This design was run with a modified .lib file in place of the original IHP SG13G2 PDK's. Gate delays, capacitances and power were changed (see the excerpt below), so these are not the results of the original IHP SG13G2. The PDK's .lef, .gds and wire RC files are unchanged.

`config.mk`:
```
export PLATFORM = ihp-sg13g2
export DESIGN_NAME = sfp_resize_sched
export DESIGN_NICKNAME = d
export VERILOG_FILES = /design/src/rtl/sfp_resize_sched.sv
export SDC_FILE = /design/constraint.sdc
export NUM_CORES = 1
export LEC_CHECK = 0
export BUFFER_PORTS_ARGS = -buffer_cell sg13g2_buf_1
export CELL_PAD_IN_SITES_DETAIL_PLACEMENT = 1
export CELL_PAD_IN_SITES_GLOBAL_PLACEMENT = 1
export CORE_MARGIN = 24
export CORE_UTILIZATION = 36
export CTS_BUF_LIST = sg13g2_buf_4 sg13g2_buf_8
export DETAILED_ROUTE_END_ITERATION = 10
export HOLD_SLACK_MARGIN = 0.08
export LIB_FILES = /design/modified/sg13g2_stdcell_typ_1p20V_25C.lib
export PLACE_DENSITY_LB_ADDON = 0.1
export RECOVER_POWER = 50
export SLEW_MARGIN = 15
export SYNTH_ARGS = -nofsm -noshare
export SYNTH_HDL_FRONTEND = slang
export SYNTH_SLANG_ARGS = --single-unit
```
`constraint.sdc`:
```
create_clock -name clk -period 1.1 [get_ports clk]
set_input_delay 0.22 -clock clk [delete_from_list [all_inputs] [get_ports clk]]
set_output_delay 0.22 -clock clk [all_outputs]
set_load 0.01 [all_outputs]
```
`src/rtl/sfp_resize_sched.sv`:
```
// sfp_resize_sched: round-robin arbiter sharing one signed fixed-point
// resize/clip datapath between NCH channels. The granted sample is floored to
// OUT_QW fractional bits, saturated to OUT_IW integer bits, then registered
// with its channel tag and clip flag. Per-channel clip statistics are kept
// for software headroom monitoring.
module sfp_resize_sched #(
    parameter int NCH    = 4,
    parameter int IN_IW  = 4,
    parameter int IN_QW  = 8,
    parameter int OUT_IW = 2,
    parameter int OUT_QW = 4,
    parameter int CNT_W  = 8,
    localparam int IN_W  = IN_IW + IN_QW,
    localparam int OUT_W = OUT_IW + OUT_QW,
    localparam int CHW   = (NCH > 1) ? $clog2(NCH) : 1
) (
    input  logic                    clk,
    input  logic                    rst,
    input  logic [NCH-1:0]          in_valid,
    output logic [NCH-1:0]          in_ready,
    input  logic [NCH*IN_W-1:0]     in_data,
    output logic                    out_valid,
    input  logic                    out_ready,
    output logic [OUT_W-1:0]        out_data,
    output logic [CHW-1:0]          out_ch,
    output logic                    out_clip,
    input  logic                    clr_stats,
    output logic [NCH-1:0]          clip_sticky,
    output logic [NCH*CNT_W-1:0]    clip_cnt
);

    // Shift amounts for the fractional alignment; only one of them is ever non-zero.
    localparam int SHR = (IN_QW > OUT_QW) ? (IN_QW - OUT_QW) : 0;
    localparam int SHL = (OUT_QW > IN_QW) ? (OUT_QW - IN_QW) : 0;
    // Working width wide enough for the aligned input and both saturation bounds.
    localparam int WW  = IN_W + SHL + OUT_W + 1;

    localparam logic signed [WW-1:0] SAT_MAX = WW'((64'sd1 <<< (OUT_W - 1)) - 64'sd1);
    localparam logic signed [WW-1:0] SAT_MIN = -SAT_MAX - WW'(1);

    // Align fractional bits (floor when dropping LSBs), then saturate the
    // integer part. Returns {clip, data}. When the output has at least as many
    // integer bits as the input, the bounds can never be exceeded, so clip=0.
    function automatic logic [OUT_W:0] resize_sat(input logic signed [IN_W-1:0] x);
        logic signed [WW-1:0] t;
        t = WW'(x);
        t = (t >>> SHR) <<< SHL;
        if (t > SAT_MAX) begin
            resize_sat = {1'b1, SAT_MAX[OUT_W-1:0]};
        end else if (t < SAT_MIN) begin
            resize_sat = {1'b1, SAT_MIN[OUT_W-1:0]};
        end else begin
            resize_sat = {1'b0, t[OUT_W-1:0]};
        end
    endfunction

    // Saturating increment: a full counter stays full.
    function automatic logic [CNT_W-1:0] cnt_inc(input logic [CNT_W-1:0] c);
        cnt_inc = (c == {CNT_W{1'b1}}) ? c : c + CNT_W'(1);
    endfunction

    logic [CHW-1:0]            ptr_q;
    logic [CHW-1:0]            gidx;
    logic                      found;
    logic                      can_accept;
    logic                      xfer;
    logic signed [IN_W-1:0]    samp_p0;
    logic [OUT_W:0]            res_p0;

    logic                      vld_p1;
    logic signed [OUT_W-1:0]   data_p1;
    logic [CHW-1:0]            ch_p1;
    logic                      clip_p1;

    logic [NCH-1:0]            sticky_q;
    logic [CNT_W-1:0]          cnt_q [NCH];
    logic                      stat_hit;

    assign can_accept = !vld_p1 || out_ready;

    // Round-robin search starting at the pointer; first requesting channel wins.
    always_comb begin
        found = 1'b0;
        gidx  = '0;
        for (int k = 0; k < NCH; k++) begin
            if (!found && in_valid[(int'(ptr_q) + k) % NCH]) begin
                found = 1'b1;
                gidx  = CHW'((int'(ptr_q) + k) % NCH);
            end
        end
        in_ready = (found && can_accept && !rst) ? (NCH'(1) << gidx) : '0;
    end

    assign xfer = |(in_valid & in_ready);

    // ---- stage p0: granted sample through the resize/clip datapath ----
    assign samp_p0 = in_data[gidx*IN_W +: IN_W];
    assign res_p0  = resize_sat(samp_p0);

    // Output register and pointer: load on a transfer, drain on accept, hold otherwise.
    always_ff @(posedge clk or posedge rst) begin
        if (rst) begin
            vld_p1  <= 1'b0;
            data_p1 <= '0;
            ch_p1   <= '0;
            clip_p1 <= 1'b0;
            ptr_q   <= '0;
        end else if (xfer) begin
            vld_p1  <= 1'b1;
            data_p1 <= res_p0[OUT_W-1:0];
            ch_p1   <= gidx;
            clip_p1 <= res_p0[OUT_W];
            ptr_q   <= (int'(gidx) == NCH - 1) ? '0 : gidx + CHW'(1);
        end else if (out_ready) begin
            vld_p1  <= 1'b0;
        end
    end

    // ---- stage p1: registered output ----
    assign out_valid = vld_p1;
    assign out_data  = data_p1;
    assign out_ch    = ch_p1;
    assign out_clip  = clip_p1;

    assign stat_hit = vld_p1 && out_ready && clip_p1;

    // Clip statistics: clear first, then a clip handshake on the same edge wins for its channel.
    always_ff @(posedge clk or posedge rst) begin
        if (rst) begin
            sticky_q <= '0;
            for (int i = 0; i < NCH; i++) cnt_q[i] <= '0;
        end else begin
            for (int i = 0; i < NCH; i++) begin
                if (stat_hit && int'(ch_p1) == i) begin
                    sticky_q[i] <= 1'b1;
                    cnt_q[i]    <= clr_stats ? CNT_W'(1) : cnt_inc(cnt_q[i]);
                end else if (clr_stats) begin
                    sticky_q[i] <= 1'b0;
                    cnt_q[i]    <= '0;
                end
            end
        end
    end

    // Flatten the counters onto the packed status port.
    always_comb begin
        clip_cnt = '0;
        for (int i = 0; i < NCH; i++) clip_cnt[i*CNT_W +: CNT_W] = cnt_q[i];
    end

    assign clip_sticky = sticky_q;

endmodule

```
`ihp-sg13g2_excerpts/config.mk`:
```
# From ihp-sg13g2/config.mk (excerpt)
# The design's config.mk overrides what is set with ?=.
export DONT_USE_CELLS += \
sg13g2_lgcp_1 \
sg13g2_sighold \
sg13g2_slgcp_1 \
sg13g2_dfrbp_2
export CORE_MARGIN ?= 17.5
export PLACE_DENSITY ?= 0.65
export MIN_ROUTING_LAYER    ?= Metal2
export MAX_ROUTING_LAYER    ?= Metal5
```
`ihp-sg13g2_excerpts/tech.lef`:
```
# From ihp-sg13g2/lef/sg13g2_tech.lef (excerpt)
LAYER Metal1
  TYPE ROUTING ;
  DIRECTION HORIZONTAL ;
  PITCH 0.42 ;
  WIDTH 0.16 ;
END Metal1
LAYER Metal2
  TYPE ROUTING ;
  DIRECTION VERTICAL ;
  PITCH 0.48 ;
  WIDTH 0.20 ;
END Metal2
LAYER Metal3
  TYPE ROUTING ;
  DIRECTION HORIZONTAL ;
  PITCH 0.42 ;
  WIDTH 0.20 ;
END Metal3
LAYER Metal4
  TYPE ROUTING ;
  DIRECTION VERTICAL ;
  PITCH 0.48 ;
  WIDTH 0.20 ;
END Metal4
LAYER Metal5
  TYPE ROUTING ;
  DIRECTION HORIZONTAL ;
  PITCH 0.42 ;
  WIDTH 0.20 ;
END Metal5
# From ihp-sg13g2/lef/sg13g2_stdcell.lef (excerpt)
SITE CoreSite
  CLASS CORE ;
  SIZE 0.48 BY 3.78 ;
END CoreSite
```
`ihp-sg13g2_excerpts/setRC.tcl`:
```
# From ihp-sg13g2/setRC.tcl (excerpt)
# Resistance in kohm and capacitance in pF, per um of wire. Final timing uses extracted values instead.
set_layer_rc -layer Metal2 -resistance 2.53519E-03 -capacitance 1.69121E-04
set_layer_rc -layer Metal3 -resistance 1.54329E-03 -capacitance 1.82832E-04
set_layer_rc -layer Metal4 -resistance 6.31424E-04 -capacitance 1.66454E-04
set_layer_rc -layer Metal5 -resistance 6.84051E-04 -capacitance 8.57431E-05
set_wire_rc -signal -resistance 2.07259E-03 -capacitance 1.73072E-04
set_wire_rc -clock -resistance 2.48603E-03 -capacitance 1.44812E-04
```
`ihp-sg13g2_excerpts/modified/cells.lib`:
```
/* Modified .lib (not the original IHP SG13G2 values) */
/* Excerpt of the modified library that the flow read. It holds, for a selection of cell families,
   the type with the most total area after synthesis (run 1). Some cells of the worst setup path
   after synthesis (run 1) are included. Some of that path's arcs have their delay table, with only
   the index points near the path's slews and loads. Of an arc's conditions, only those that set its
   delay on the path are kept. Further tables are examples, with their first few index points only.
   Other cells, attributes and tables are omitted. */
/* /design/modified/sg13g2_stdcell_typ_1p20V_25C.lib (modified) */
library (sg13g2_stdcell_typ_1p20V_25C) {
  delay_model : table_lookup;
  capacitive_load_unit (1,pf);
  leakage_power_unit : "1pW";
  time_unit : "1ns";
  voltage_unit : "1V";
  nom_voltage : 1.2;
  power_lut_template (POWER_7x7ds1) {
    variable_1 : input_transition_time;
    variable_2 : total_output_net_capacitance;
  }
  lu_table_template (TIMING_DELAY_7x7ds1) {
    variable_1 : input_net_transition;
    variable_2 : total_output_net_capacitance;
  }
  power_lut_template (passive_POWER_7x1ds1) {
    variable_1 : input_transition_time;
  }
  cell (sg13g2_a21oi_1) {
    area : 9.072;
    cell_leakage_power : 208.348;
    pin (Y) {
      direction : "output";
      function : "!((A1*A2)+B1)";
    }
    pin (A1) {
      direction : "input";
      capacitance : 0.00424963;
    }
    pin (A2) {
      direction : "input";
      capacitance : 0.00429978;
    }
    pin (B1) {
      direction : "input";
      capacitance : 0.00405839;
    }
  }
  cell (sg13g2_a221oi_1) {
    area : 14.5152;
    pin (Y) {
      direction : "output";
      function : "!((A1*A2)+(B1*B2)+C1)";
      timing () {
        related_pin : "B1";
        timing_sense : negative_unate;
        timing_type : combinational;
        when : "(A1 * !A2 * B2 * !C1)";
        cell_fall (TIMING_DELAY_7x7ds1) {
          index_1 ("0.174, 0.3294");
          index_2 ("0.001, 0.0234, 0.039");
          values ( \
            "0.0642245, 0.145345, 0.19038", \
            "0.0826789, 0.184619, 0.236755" \
          );
        }
      }
    }
    pin (A1) {
      direction : "input";
      capacitance : 0.00418284;
    }
    pin (A2) {
      direction : "input";
      capacitance : 0.00423348;
    }
    pin (B1) {
      direction : "input";
      capacitance : 0.00412359;
    }
    pin (B2) {
      direction : "input";
      capacitance : 0.00425903;
    }
    pin (C1) {
      direction : "input";
      capacitance : 0.00402682;
    }
  }
  cell (sg13g2_and2_1) {
    area : 9.072;
    cell_leakage_power : 271.092;
    pin (X) {
      direction : "output";
      function : "(A*B)";
      timing () {
        related_pin : "A";
        timing_sense : positive_unate;
        timing_type : combinational;
        cell_rise (TIMING_DELAY_7x7ds1) {
          index_1 ("0.0186, 0.0966");
          index_2 ("0.001, 0.0234");
          values ( \
            "0.051712, 0.105364", \
            "0.07682, 0.131231" \
          );
        }
      }
    }
    pin (A) {
      direction : "input";
      capacitance : 0.00236458;
    }
    pin (B) {
      direction : "input";
      capacitance : 0.00235859;
    }
  }
  cell (sg13g2_buf_8) {
    area : 23.5872;
    cell_leakage_power : 1420.01;
    pin (X) {
      direction : "output";
      function : "A";
      timing () {
        related_pin : "A";
        timing_sense : positive_unate;
        timing_type : combinational;
        cell_rise (TIMING_DELAY_7x7ds1) {
          index_1 ("0.0966, 0.174");
          index_2 ("0.001, 0.1872");
          values ( \
            "0.106793, 0.191172", \
            "0.134835, 0.221452" \
          );
        }
      }
    }
    pin (A) {
      direction : "input";
      capacitance : 0.00916538;
    }
  }
  cell (sg13g2_dfrbpq_1) {
    area : 48.9888;
    cell_leakage_power : 1082.29;
    pin (Q) {
      direction : "output";
      function : "IQ";
      timing () {
        related_pin : "CLK";
        timing_sense : non_unate;
        timing_type : rising_edge;
        cell_rise (TIMING_DELAY_7x7ds1) {
          index_1 ("0.0186, 0.0966");
          index_2 ("0.001, 0.0234, 0.039");
          values ( \
            "0.142244, 0.201616, 0.241034", \
            "0.176434, 0.236329, 0.275852" \
          );
        }
      }
    }
    pin (CLK) {
      direction : "input";
      capacitance : 0.00282507;
      internal_power () {
        rise_power (passive_POWER_7x1ds1) {
          index_1 ("0.0186, 0.0966");
          values ( \
            "0.00961072, 0.00927463" \
          );
        }
      }
    }
    pin (D) {
      direction : "input";
      capacitance : 0.00144801;
    }
    pin (RESET_B) {
      direction : "input";
      capacitance : 0.00518839;
    }
    ff (IQ,IQN) {
      clear : "RESET_B'";
      clocked_on : "CLK";
      next_state : "D";
    }
  }
  cell (sg13g2_inv_1) {
    area : 5.4432;
    cell_leakage_power : 140.497;
    pin (Y) {
      direction : "output";
      function : "!(A)";
      timing () {
        related_pin : "A";
        timing_sense : negative_unate;
        timing_type : combinational;
        cell_rise (TIMING_DELAY_7x7ds1) {
          index_1 ("0.0186, 0.0966, 0.174");
          index_2 ("0.001, 0.0234, 0.039");
          values ( \
            "0.0187139, 0.0772562, 0.116605", \
            "0.0362484, 0.115915, 0.156831", \
            "0.045008, 0.146537, 0.192226" \
          );
        }
      }
    }
    pin (A) {
      direction : "input";
      capacitance : 0.0029248;
    }
  }
  cell (sg13g2_mux4_1) {
    area : 38.1024;
    cell_leakage_power : 874.153;
    pin (X) {
      direction : "output";
      function : "(A0*(!S0*!S1))+(A1*(S0*!S1))+(A2*(!S0*S1))+(A3*(S0*S1))";
      timing () {
        related_pin : "S1";
        timing_sense : negative_unate;
        timing_type : combinational;
        when : "(A0 * !A2 * !S0)";
        cell_fall (TIMING_DELAY_7x7ds1) {
          index_1 ("0.0186, 0.0966, 0.174");
          index_2 ("0.001, 0.0234");
          values ( \
            "0.086056, 0.15018", \
            "0.113408, 0.176526", \
            "0.130779, 0.193525" \
          );
        }
      }
      internal_power () {
        related_pin : "S1";
        rise_power (POWER_7x7ds1) {
          index_1 ("0.0186, 0.0966, 0.174");
          index_2 ("0.001, 0.0234, 0.039");
          values ( \
            "0.006321, 0.00657532, 0.00661416", \
            "0.00657039, 0.00687843, 0.00689866", \
            "0.00680155, 0.00703453, 0.00709573" \
          );
        }
      }
    }
    pin (A0) {
      direction : "input";
      capacitance : 0.00328323;
    }
    pin (A1) {
      direction : "input";
      capacitance : 0.00325649;
    }
    pin (A2) {
      direction : "input";
      capacitance : 0.00328164;
    }
    pin (A3) {
      direction : "input";
      capacitance : 0.00335452;
    }
    pin (S0) {
      direction : "input";
      capacitance : 0.00973356;
    }
    pin (S1) {
      direction : "input";
      capacitance : 0.0059213;
    }
  }
  cell (sg13g2_nand2_1) {
    area : 7.2576;
    cell_leakage_power : 122.681;
    pin (Y) {
      direction : "output";
      function : "!(A*B)";
      timing () {
        related_pin : "A";
        timing_sense : negative_unate;
        timing_type : combinational;
        cell_rise (TIMING_DELAY_7x7ds1) {
          index_1 ("0.0186, 0.0966, 0.174");
          index_2 ("0.001, 0.0234, 0.039");
          values ( \
            "0.0159026, 0.0608022, 0.0910672", \
            "0.0305939, 0.0906591, 0.122004", \
            "0.0379255, 0.114316, 0.149404" \
          );
        }
      }
    }
    pin (A) {
      direction : "input";
      capacitance : 0.00271277;
    }
    pin (B) {
      direction : "input";
      capacitance : 0.00279943;
    }
  }
  cell (sg13g2_nor2_1) {
    area : 7.2576;
    cell_leakage_power : 140.141;
    pin (Y) {
      direction : "output";
      function : "!(A+B)";
      internal_power () {
        related_pin : "B";
        rise_power (POWER_7x7ds1) {
          index_1 ("0.0186, 0.0966");
          index_2 ("0.001, 0.0234");
          values ( \
            "0.00276967, 0.00328771", \
            "0.00266624, 0.00297364" \
          );
        }
      }
    }
    pin (A) {
      direction : "input";
      capacitance : 0.00307109;
    }
    pin (B) {
      direction : "input";
      capacitance : 0.00294825;
    }
  }
  cell (sg13g2_nor2b_2) {
    area : 12.7008;
    pin (Y) {
      direction : "output";
      function : "!(A+!B_N)";
      timing () {
        related_pin : "B_N";
        timing_sense : positive_unate;
        timing_type : combinational;
        cell_fall (TIMING_DELAY_7x7ds1) {
          index_1 ("0.0186, 0.0966");
          index_2 ("0.001, 0.0468");
          values ( \
            "0.083359, 0.154435", \
            "0.12714, 0.199464" \
          );
        }
      }
    }
    pin (A) {
      direction : "input";
      capacitance : 0.00572837;
    }
    pin (B_N) {
      direction : "input";
      capacitance : 0.00270727;
    }
  }
  cell (sg13g2_o21ai_1) {
    area : 9.072;
    cell_leakage_power : 208.956;
    pin (Y) {
      direction : "output";
      function : "!((A1+A2)*B1)";
      timing () {
        related_pin : "A2";
        timing_sense : negative_unate;
        timing_type : combinational;
        cell_rise (TIMING_DELAY_7x7ds1) {
          index_1 ("0.0186, 0.0966");
          index_2 ("0.001, 0.0234");
          values ( \
            "0.0526354, 0.194728", \
            "0.0791077, 0.226793" \
          );
        }
      }
    }
    pin (A1) {
      direction : "input";
      capacitance : 0.00354013;
    }
    pin (A2) {
      direction : "input";
      capacitance : 0.00350763;
    }
    pin (B1) {
      direction : "input";
      capacitance : 0.00337011;
    }
  }
  cell (sg13g2_or2_1) {
    area : 9.072;
    cell_leakage_power : 289.535;
    pin (X) {
      direction : "output";
      function : "(A+B)";
      timing () {
        related_pin : "B";
        timing_sense : positive_unate;
        timing_type : combinational;
        cell_fall (TIMING_DELAY_7x7ds1) {
          index_1 ("0.0186, 0.0966");
          index_2 ("0.001, 0.0234");
          values ( \
            "0.0722537, 0.126668", \
            "0.0991007, 0.154242" \
          );
        }
      }
    }
    pin (A) {
      direction : "input";
      capacitance : 0.00316;
    }
    pin (B) {
      direction : "input";
      capacitance : 0.00294031;
    }
  }
  cell (sg13g2_xor2_1) {
    area : 14.5152;
    cell_leakage_power : 288.315;
    pin (X) {
      direction : "output";
      function : "(A^B)";
      timing () {
        related_pin : "A";
        timing_sense : non_unate;
        timing_type : combinational;
        cell_rise (TIMING_DELAY_7x7ds1) {
          index_1 ("0.0186, 0.0966, 0.174");
          index_2 ("0.001, 0.0234, 0.039");
          values ( \
            "0.0575517, 0.186854, 0.275412", \
            "0.0855928, 0.219292, 0.308138", \
            "0.102753, 0.246597, 0.336188" \
          );
        }
      }
    }
    pin (A) {
      direction : "input";
      capacitance : 0.00637725;
    }
    pin (B) {
      direction : "input";
      capacitance : 0.00570053;
    }
  }
}
```
The following results are with the modified .lib, not the original.
The excerpt's cells in the synthesized netlist (run 1)

Cells by type:

| cell                          | number | area (um^2) |
|---|---|---|
| dfrbpq_1                      | 48     | 2,351.5 |
| mux4_1                        | 9      | 342.9 |
| nor2_1                        | 41     | 297.6 |
| xor2_1                        | 10     | 145.2 |
| nand2_1                       | 18     | 130.6 |
| inv_1                         | 22     | 119.8 |
| o21ai_1                       | 13     | 117.9 |
| a21oi_1                       | 12     | 108.9 |
| a221oi_1                      | 6      | 87.1 |
| and2_1                        | 9      | 81.6 |
| buf_8                         | 2      | 47.2 |
| or2_1                         | 3      | 27.2 |
| nor2b_2                       | 2      | 25.4 |
| types not in the excerpt (17) | 78     | 863.6 |
| total                         | 273    | 4,746.4 |

Worst setup path after synthesis (run 1), arc by arc

No wires, ideal clock.

Path type: input port to flip-flop
Arrival at the input port: 0.2200 ns

Arcs:

| cell     | arc    | edges      | slew at the input (ns) | output load (pF) | arc delay (ns) |
|---|---|---|---|---|---|
| nor2b_2  | B_N->Y | fall->fall | 0.0000                 | 0.0061           | 0.0807 |
| or2_1    | B->X   | fall->fall | 0.0320                 | 0.0084           | 0.0950 |
| a21oi_2  | A2->Y  | fall->rise | 0.0368                 | 0.0385           | 0.1114 |
| buf_8    | A->X   | rise->rise | 0.1220                 | 0.0675           | 0.1464 |
| mux4_1   | S1->X  | rise->fall | 0.0573                 | 0.0110           | 0.1281 |
| o21ai_1  | A2->Y  | fall->rise | 0.0506                 | 0.0206           | 0.1896 |
| a221oi_1 | B1->Y  | rise->fall | 0.2118                 | 0.0015           | 0.0705 |

Data arrival time: 1.0418 ns
Data required time: 0.9812 ns
Path slack: -0.0606 ns

The following results are with the modified .lib, not the original.
==> qor.txt, run 1 <==
crit-path cells = nor2b_2 -> or3_1 -> a21oi_2 -> buf_2 -> buf_8 -> mux4_1 -> o21ai_1 -> buf_2 -> a221oi_1
grt total ovfl = 0
area leader, netlist = dfrbpq_1
CP max FO = 5
core area = 0.01258 mm^2
# Max-Cap Violations = 0
Crit path largest cell delay = 220 ps
Skew-Pair Late Insertion Delay = 270 ps
Leakage = 751.6 nW
Die H = 162.8 um
synthesized area = 0.004746 mm^2
final worst setup slack = -165.6 ps
hold_sp = rst
Hold Violations, Final = 0
status = complete, but fails checks
unrepaired setup endpoints after global routing = yes
FMAX = 0.7901 GHz
H-tree levels = 3
initial antenna violation count = 0
wire per inst = 26.03 um
Synth Instances = 273
endpoints failing setup = 11
post-synth top area share = 49.54%
# clock sinks = 48
startpoint types = flip-flop
largest net degree at the start of global routing = 9
deepest clock path buffer count = 2
IO Port Bufs = 89
CTS Buf Count = 9
root buffer cell = buf_4
Slew HR = 89.28%
CP arrival = 1420 ps
Area Growth Syn to Fin = 30.16%
Max VDD drop = 9.585 mV
hold_buf cts = 0
clk_skew = 4.695 ps
vias in the first global route = 2661
Die W = 162.8 um
Starting Density = 37.74%
Critical R2R Launch = ptr_q[0]$_DFFE_PP0P_
drt total wl = 11270 um
failing checks = negative setup slack
CTS clk-pin slew, worst paths = 50 ps
max-slew violations = 0
Cell variety after synth = 30
CTS tree = built
# fillers = 902
CP Class = reg -> reg
worst min-delay path class = in -> reg
dpl hpwl = 9149 um
WHS = 145.8 ps
Tot Pwr = 4.520 mW
antenna-violating nets left = 0
Final #Nets = 491
routability cong. = 0.5669
number of antenna diodes = 0
Residual DRC = 0
Pre-antenna DRT Iters = 4
Mean Syn Cell Area = 17.39 um^2
Crit-path slowest cell = mux4_1
Pwr Density = 731.6 mW/mm^2
Tapcells = 0
Worst Tran Pin Value = 268.7 ps
Worst EP required = 1260 ps
GR Util All Layers = 5.921%
die area = 0.02651 mm^2
crit path from = ptr_q[0]$_DFFE_PP0P_
Tcrit/Tclk final = 115.1%
DR vias/cell = 5.483
Final min period = 1266 ps
Mapped Nets = 329
Synth area leaders = dfrbpq_1 (50%), mux4_1 (7.2%), nor2_1 (6.3%)
pins over their fanout limit = 0
most used cell along the critical path = buf_2
Synth Register Bits = 48
layout cell share with drive strength beyond 1 = 12.93%
Via Count = 2374
Worst setup EP type = flip-flop
first-pass GRT wire length = 17710 um
1st-iter DRT viols = 140
DP Worst Slack = -247.9 ps
Main synth FF type = dfrbpq_1
sequential area share after synthesis = 49.54%
Yosys Warn Count = 1
IO Count = 106
total negative slack = -1630 ps
row cnt = 29
[sequential cells by signal, summed over array words and instances (netlist names)]
signal       count
out_valid        1
out_clip         1
ptr_q            2
out_data         6
clip_sticky      4
out_ch           2
clip_cnt        32
[stage by stage]
step	util, %	instance area (um^2)	instances
2_1_floorplan	-	4748	273
3_3_place_gp	45.98	5782	406
3_5_place_dp	45.98	5782	406
4_1_cts	48.64	6116	425
5_1_grt	49.13	6178	433
6_report	49.13	6178	433
[cells in the mapped netlist (all sizes together), types with 5 or more instances]
| master | number |
|---|---|
| a21oi | 14 |
| xnor2 | 8 |
| a21o | 5 |
| a221oi | 6 |
| nor2 | 42 |
| buf | 8 |
| nand2 | 18 |
| o21ai | 13 |
| dfrbpq | 48 |
| nor2b | 7 |
| nand2b | 5 |
| mux4 | 9 |
| and2 | 9 |
| nor3 | 13 |
| nand3 | 8 |
| inv | 22 |
| nand4 | 7 |
| xor2 | 10 |
[power breakdown]
part	internal, mW	total [mW]	switching (mW)
Combinational	0.694	1.41	0.712
Clock	0.231	0.596	0.365
Sequential	2.37	2.52	0.144
Total	3.30	4.52	1.22
[timing repair]
action,in CTS,in global routing
setup endpoints to repair,11,23
pin swaps,7,7
gates resized for setup,25,13
setup buffers,10,13
[routing by layer]
layer	part of all wire [%]	GRT usage [%]	wire length [um]	vias up
Metal1	-	-	-	1319
Metal2	52	14.54	5915	1037
Metal3	47	9.670	5305	18
Metal4	0.44	0	50	0
Metal5	0	0	0	-
[final cells by class]
type                    count  area [um^2]  share of cell area, %
clock buffers               9        130.6                  2.115
multi-input cells         195         2255                  36.51
inverters                  22        121.6                  1.968
repair buffers            159         1310                  21.20
flip-flops and latches     48         2361                  38.21
[worst max-delay path: cells and delay by family (launching register included)]
family                 cells  cell delay, ps
buffers and inverters      3             350
multiplexers               1             220
AO/OA/AOI/OAI              3             210
flip-flops                 1             200
AND/OR/NAND/NOR            2             190
[cell families after synthesis]
family / count (synthesis) / share of synthesized area [%]
and+or+nand+nor: 128 / 24.27
muxes: 9 / 7.225
AOI/OAI and AO/OA: 40 / 9.020
buffers and inverters: 30 / 4.434
xor gates and xnor gates: 18 / 5.505
DFF: 48 / 49.54
[placed cells by master, fill, tap and decap left out, types with 2 or more instances in the layout]
| cell | n |
|---|---|
| nand3_1 | 8 |
| dfrbpq_1 | 43 |
| and3_1 | 4 |
| nor2_2 | 6 |
| nor2b_2 | 3 |
| or2_1 | 3 |
| buf_2 | 11 |
| xnor2_1 | 8 |
| a21oi_2 | 3 |
| nand2_1 | 17 |
| a22oi_1 | 2 |
| nand2b_2 | 2 |
| and2_1 | 9 |
| nand3b_1 | 4 |
| a21o_1 | 5 |
| xor2_1 | 10 |
| nand2b_1 | 3 |
| o21ai_1 | 13 |
| nor3_2 | 3 |
| and4_1 | 4 |
| a21oi_1 | 11 |
| nor4_2 | 2 |
| nand4_1 | 7 |
| or3_1 | 2 |
| buf_4 | 12 |
| buf_8 | 7 |
| nor2b_1 | 4 |
| mux4_1 | 9 |
| a221oi_1 | 6 |
| inv_1 | 21 |
| nor2_1 | 36 |
| nor3_1 | 10 |
| dfrbpq_2 | 5 |
| buf_1 | 138 |
[final timing paths]
check / endpoint / slack [ps] / depth (start not counted)
worst max-delay path: out_data[4]$_DFFE_PP0P_ / -170 / 9
worst min-delay path: out_valid$_DFFE_PP0P_ / 150 / 2
worst max register to register: out_data[4]$_DFFE_PP0P_ / -170 / 9
worst min register to register: out_data[5]$_DFFE_PP0P_ / 270 / 1
max in group asynchronous: clip_cnt[16]$_DFFE_PP0P_ / 170 / 4
min in group asynchronous: out_ch[0]$_DFFE_PP0P_ / 290 / 2
No activity file was read; power rests on OpenSTA's default activity.
==> run 2: changes to the inputs <==
- ABC_AREA: unset -> 1
- CORE_UTILIZATION: 36 -> 35
The following results are with the modified .lib, not the original.
==> qor.txt, run 2 <==
crit path to = in_ready[0]
initial antenna violation count = 0 (unchanged)
Residual DRC = 0 (unchanged)
R2R Setup Slk = -270 ps (-100 ps)
vias in the first global route = 3272 (+23%)
area leader, netlist = dfrbpq_1
# clock sinks = 48 (unchanged)
final worst setup slack = -361.1 ps (-195.5 ps)
antenna-violating nets left = 0 (unchanged)
post-synth top area share = 45.36% (-4.2 points)
row cnt = 31 (+6.9%)
routability cong. = 0.5701 (+0.56%)
most used cell along the critical path = nand2_2
main combinational cell family by area after synthesis = simple AND/OR/NAND/NOR gates
endpoints failing setup = 11 (unchanged)
Main synth FF type = dfrbpq_1
deepest clock path buffer count = 2 (unchanged)
Tot Pwr = 6.358 mW (+41%)
Critical R2R Launch = ptr_q[0]$_DFFE_PP0P_
Final #Nets = 625 (+27%)
WHS = 212.6 ps (+66.79 ps)
IO Count = 106 (unchanged)
crit path buf inv count = 4 (+1)
Crit-path slowest cell = dfrbpq_2
# Max-Cap Violations = 0 (unchanged)
CTS tree = built
sequential area share after synthesis = 45.36% (-4.2 points)
CP arrival = 1240 ps (-180 ps)
Worst EP required = 880 ps (-380 ps)
CP max FO = 8 (+3)
CTS Buf Count = 9 (unchanged)
Slew HR = 88.40% (-0.88 points)
Pwr Density = 935.0 mW/mm^2 (+28%)
die area = 0.02880 mm^2 (+8.6%)
most frequent cell after synthesis = nand2_1
max-slew violations = 0 (unchanged)
root buffer cell = buf_4
Pre-antenna DRT Iters = 4 (unchanged)
# fillers = 1085 (+20%)
XOR/XNOR Fraction of Synth Area = 0% (-5.5 points)
worst min-delay path class = in -> reg
post-synthesis compound-gate area fraction = 11.06% (+2.0 points)
Hold Violations, Final = 0 (unchanged)
Yosys Warn Count = 1 (unchanged)
final instance area = 0.006800 mm^2 (+10%)
unrepaired setup endpoints after global routing = yes
first-pass GRT wire length = 20750 um (+17%)
Crit path max-delay family = buffers and inverters
Skew-Pair Late Insertion Delay = 280 ps (about the same)
pins over their fanout limit = 0 (unchanged)
Tapcells = 0 (unchanged)
1st-iter DRT viols = 147 (+5.0%)
layout cell share with drive strength beyond 1 = 17.46% (+4.5 points)
CTS clk-pin slew, worst paths = 50 ps (about the same)
r2r worst-path depth = 16 (+7)
CP Class = reg -> out
Die W = 169.7 um (+4.2%)
largest net degree at the start of global routing = 9 (unchanged)
status = complete, but fails checks
Synth Instances = 399 (+46%)
failing checks = negative setup slack
Post-DP Area = 0.006291 mm^2 (+8.8%)
Synth Register Bits = 48 (unchanged)
simple-gate share of the synthesized area = 32.31% (+8.0 points)
Die H = 169.7 um (+4.2%)
most frequent cells in the layout = buf_1 (141), nand2_1 (126), inv_1 (61)
IO Port Bufs = 89 (unchanged)
Via Count = 2953 (+24%)
synthesized area = 0.005184 mm^2 (+9.2%)
clk_skew = 6.450 ps (+1.755 ps)
Area Growth Syn to Fin = 31.19%
FMAX = 0.6844 GHz (-13%)
GR Util All Layers = 6.285% (+0.36 points)
max reg flops = 32 (unchanged)
Mean Syn Cell Area = 12.99 um^2 (-25%)
total stage count of the critical path = 11 (+2)
Worst Tran Pin Value = 290.8 ps (+22.06 ps)
DR vias/cell = 5.208 (-5.0%)
number of antenna diodes = 0 (unchanged)
Max VDD drop = 16.38 mV (+71%)
Tcrit/Tclk final = 132.8% (+18 points)
H-tree levels = 3 (unchanged)
crit path from = ptr_q[0]$_DFFE_PP0P_
Metal4 WL = 33 um (-34%)
Metal3 Wirelength = 5905 um (+11%)
grt total ovfl = 0 (unchanged)
Cell variety after synth = 22 (-27%)
startpoint types = flip-flop
Worst setup EP type = output pin
mux contribution to synthesized area = 0.3500% (-6.9 points)
Final min period = 1461 ps (+195.5 ps)
crit-path cells = buf_8 -> nand2_2 -> nand2_2 -> nand2_2 -> nand4_1 -> nand3_1 -> buf_8 -> a21oi_2 -> nand2_2 -> inv_4 -> buf_8
most common cell after layout, fill and taps aside = buf_1
reg2reg end = out_data[2]$_DFFE_PP0P_
drt total wl = 12970 um (+15%)
Starting Density = 36.43% (-1.3 points)
wire per inst = 22.87 um (-12%)
Mapped Nets = 455 (+38%)
dpl hpwl = 10380 um (+13%)
Crit path largest cell delay = 210 ps (about the same)
Routed Metal2 length = 7026 um (+19%)
Leakage = 854.6 nW (+14%)
core area = 0.01423 mm^2 (+13%)
hold_buf cts = 0 (unchanged)
synth cell count leaders = nand2_1 (143), inv_1 (70), dfrbpq_1 (48)
Synth area leaders = dfrbpq_1 (45%), nand2_1 (20%), inv_1 (7.4%)
==> run 2: changes by cell type after synthesis, moves of 10 or more <==
cell,change
nand2_1,+125
xor2_1,-10
nor3_1,-11
nand2_2,+15
nor2_1,-34
inv_1,+48
nand3_1,+18
==> run 2: worst min-delay path by stage <==
stage | from | to | slack, ps | cells after the start
6_report | out_ready | out_valid$_DFFE_PP0P_ | 210 | 3
5_1_grt | in_data[20] | out_data[4]$_DFFE_PP0P_ | 220 | 7
4_1_cts | out_ready | out_valid$_DFFE_PP0P_ | 190 | 3
3_5_place_dp | out_data[0]$_DFFE_PP0P_ | out_data[0]$_DFFE_PP0P_ | 230 | 2
3_3_place_gp | out_data[3]$_DFFE_PP0P_ | out_data[3]$_DFFE_PP0P_ | 230 | 2
2_1_floorplan | out_data[0]$_DFFE_PP0P_ | out_data[0]$_DFFE_PP0P_ | 250 | 2
==> run 2: timing repair <==
item                       in CTS  in global routing
pin swaps                      16                  8
setup endpoints to repair      16                 35
cloned                          0                  0
resized for setup              27                 39
setup buffers                  16                  3
==> run 2: layer usage <==
layer | global-route usage [%] | share of wire (%) | vias to the layer above
Metal4 | 0 | 0.25 | 0
Metal2 | 15.85 | 54 | 1312
Metal3 | 9.932 | 46 | 14
Metal5 | 0 | 0 | -
Metal1 | - | - | 1627
==> run 2: tightest hold or removal path, stage by stage <==
cell,delay (ps)
buf_1,90
inv_1,70
a21o_1,80
==> run 2: final cells by class <==
class                   instances  area, um^2  area share, %
repair buffers                167        1459          21.45
clock buffers                   9       130.6          1.921
inverters                      80       499.0          7.337
flip-flops and latches         48        2357          34.66
multi-input cells             263        2355          34.63
==> run 2: power breakdown <==
part,switching (mW),internal (mW)
logic,1.95,1.27
clock network,0.380,0.231
registers,0.127,2.40
total,2.46,3.90
==> run 2: stage by stage <==
step | setup slack (ps) | setup TNS, ps | cells | utilization (%)
2_1_floorplan | 42.70 | 0 | 399 | -
6_report | -361.1 | -3277 | 567 | 47.79
3_3_place_gp | -189.9 | -2072 | 545 | 44.21
3_5_place_dp | -215.3 | -2411 | 545 | 44.21
5_1_grt | -485.0 | -5492 | 567 | 47.79
4_1_cts | -381.8 | -3447 | 569 | 46.64
==> run 2: cell families after synthesis <==
group,after synthesis
simple gates,208
mux,1
flops,48
compound gates,54
buf+inv,88
==> run 3: changes to the inputs <==
- CORE_UTILIZATION: 35 -> 39
- MAX_ROUTING_LAYER: unset -> Metal4
- clock period: 1.1 -> 1.47 ns (I/O delays scaled with it)
The following results are with the modified .lib, not the original.
==> qor.txt, run 3 (synthesis results as in run 2) <==
status = complete, but fails checks
failing checks = negative setup slack
routability cong. = 0.6799 (+19%)
Die W = 163.3 um (-3.8%)
CTS tree = built
worst min-delay path class = reg -> reg
final worst setup slack = -101.8 ps (+259.4 ps)
H-tree levels = 3 (unchanged)
Crit path largest cell delay = 230 ps (+20 ps)
Skew-Pair Late Insertion Delay = 270 ps (about the same)
Residual DRC = 0 (unchanged)
most common cell after layout, fill and taps aside = nand2_1
Leakage = 698.1 nW (-18%)
drt total wl = 12760 um (-1.6%)
Tot Pwr = 4.545 mW (-29%)
# clock sinks = 48 (unchanged)
wire per inst = 23.94 um (+4.7%)
startpoint types = flip-flop
Crit path max-delay family = buffers and inverters
row cnt = 29 (-6.5%)
Via Count = 2842 (-3.8%)
max reg flops = 32 (unchanged)
1st-iter DRT viols = 103 (-30%)
grt total ovfl = 0 (unchanged)
Final #Nets = 591 (-5.4%)
endpoints failing setup = 6 (-5)
IO Port Bufs = 89 (unchanged)
Placed Instances = 506 (-7.2%)
Final min period = 1572 ps
Worst setup EP type = output pin
Worst EP required = 1180 ps (+300 ps)
dpl hpwl = 10220 um (-1.6%)
crit path buf inv count = 5 (+1)
CTS clk-pin slew, worst paths = 50 ps (about the same)
first-pass GRT wire length = 20560 um (-0.90%)
clk_skew = 6.117 ps (-0.3331 ps)
number of antenna diodes = 0 (unchanged)
hold_buf cts = 0 (unchanged)
crit-path cells = buf_8 -> nand2_2 -> nand2_2 -> nand2_2 -> nand4_1 -> nand3_1 -> buf_8 -> nand2_2 -> inv_4 -> nand2_2 -> inv_2 -> buf_8
# Max-Cap Violations = 0 (unchanged)
CP arrival = 1280 ps (+40 ps)
Tapcells = 0 (unchanged)
max-slew violations = 0 (unchanged)
DR vias/cell = 5.332 (+2.4%)
Die H = 163.3 um (-3.8%)
Crit-path slowest cell = dfrbpq_2
Hold Violations, Final = 0 (unchanged)
CP Class = reg -> out
Worst Tran Pin Value = 311.3 ps (+20.53 ps)
vias in the first global route = 3137 (-4.1%)
Slew HR = 87.58% (-0.82 points)
layout cell share with drive strength beyond 1 = 12.57% (-4.9 points)
antenna-violating nets left = 0 (unchanged)
CP max FO = 5 (-3)
final non-filler cell total = 533 (-6.0%)
Area Growth Syn to Fin = 22.96%
largest net degree at the start of global routing = 9 (unchanged)
# fillers = 963 (-11%)
Starting Density = 41.05% (+4.6 points)
unrepaired setup endpoints after global routing = yes
IO Count = 106 (unchanged)
deepest clock path buffer count = 2 (unchanged)
initial antenna violation count = 0 (unchanged)
Pre-antenna DRT Iters = 4 (unchanged)
pins over their fanout limit = 0 (unchanged)
core area = 0.01263 mm^2 (-11%)
Pwr Density = 713.0 mW/mm^2 (-24%)
CTS Buf Count = 9 (unchanged)
root buffer cell = buf_4
Max VDD drop = 8.062 mV (-51%)
Tcrit/Tclk final = 106.9%
most frequent cells in the layout = nand2_1 (132), buf_1 (123), inv_1 (64)
GR Util All Layers = 9.407% (+3.1 points)
die area = 0.02666 mm^2 (-7.4%)
FMAX = 0.6362 GHz
most used cell along the critical path = nand2_2
run 3: path summary, 6_finish.rpt:
kind                       slack, ps                     from  cells past startpoint                         end
min in group asynchronous        300                      rst                      2  clip_sticky[0]$_DFFE_PP0P_
max reg2reg                      -10     ptr_q[0]$_DFFE_PP0P_                     12     out_data[5]$_DFFE_PP0P_
min reg2reg                      250  out_data[0]$_DFFE_PP0P_                      2     out_data[0]$_DFFE_PP0P_
max in group asynchronous        400                      rst                      5        ptr_q[1]$_DFFE_PP0P_
max                             -100     ptr_q[0]$_DFFE_PP0P_                     12                 in_ready[2]
min                              250  out_data[0]$_DFFE_PP0P_                      2     out_data[0]$_DFFE_PP0P_
run 3: per-stage QoR:
step / worst slack [ps] / utilization, % / hold slack, ps / TNS (ps) / area [um^2]
detailed placement: -6.589 / 46.90 / 235.9 / -6.589 / 5922
global route: -224.2 / 50.47 / 263.8 / -1568 / 6374
global placement: 32.16 / 46.90 / 233.7 / 0 / 5922
finish: -101.8 / 50.47 / 248.0 / -343.3 / 6374
floorplan: 82.19 / - / 246.3 / 0 / 5186
CTS: -119.0 / 50.16 / 248.3 / -375.7 / 6334
run 3: where the power goes:
group | switching [mW] | internal (mW)
combinational | 1.38 | 0.806
sequential | 0.113 | 1.79
clock | 0.277 | 0.173
total | 1.77 | 2.77
run 3: layout make-up:
cell class                      count  area [um^2]  share of cell area [%]
Timing Repair Buffer              133         1100                   17.25
Multi-Input combinational cell    263         2315                   36.32
Sequential cell                    48         2353                   36.92
Inverter                           80        475.4                   7.458
Clock buffer                        9        130.6                   2.050
run 3: what timing repair did:
item	4_1_cts	5_1_grt
setup buffers	19	3
setup endpoints to repair	10	11
cloned	0	0
pin swaps	12	9
resized for setup	33	6
run 3: metal layers:
metal	global-route usage (%)	wire [um]
Metal5	-	0
Metal4	0	175
Metal3	10.19	5635
Metal2	17.81	6951
run 3: tightest hold or removal path: stages (launching register included):
cell      delay (ps)
dfrbpq_1         170
nand2_1           30
nand2_1           30
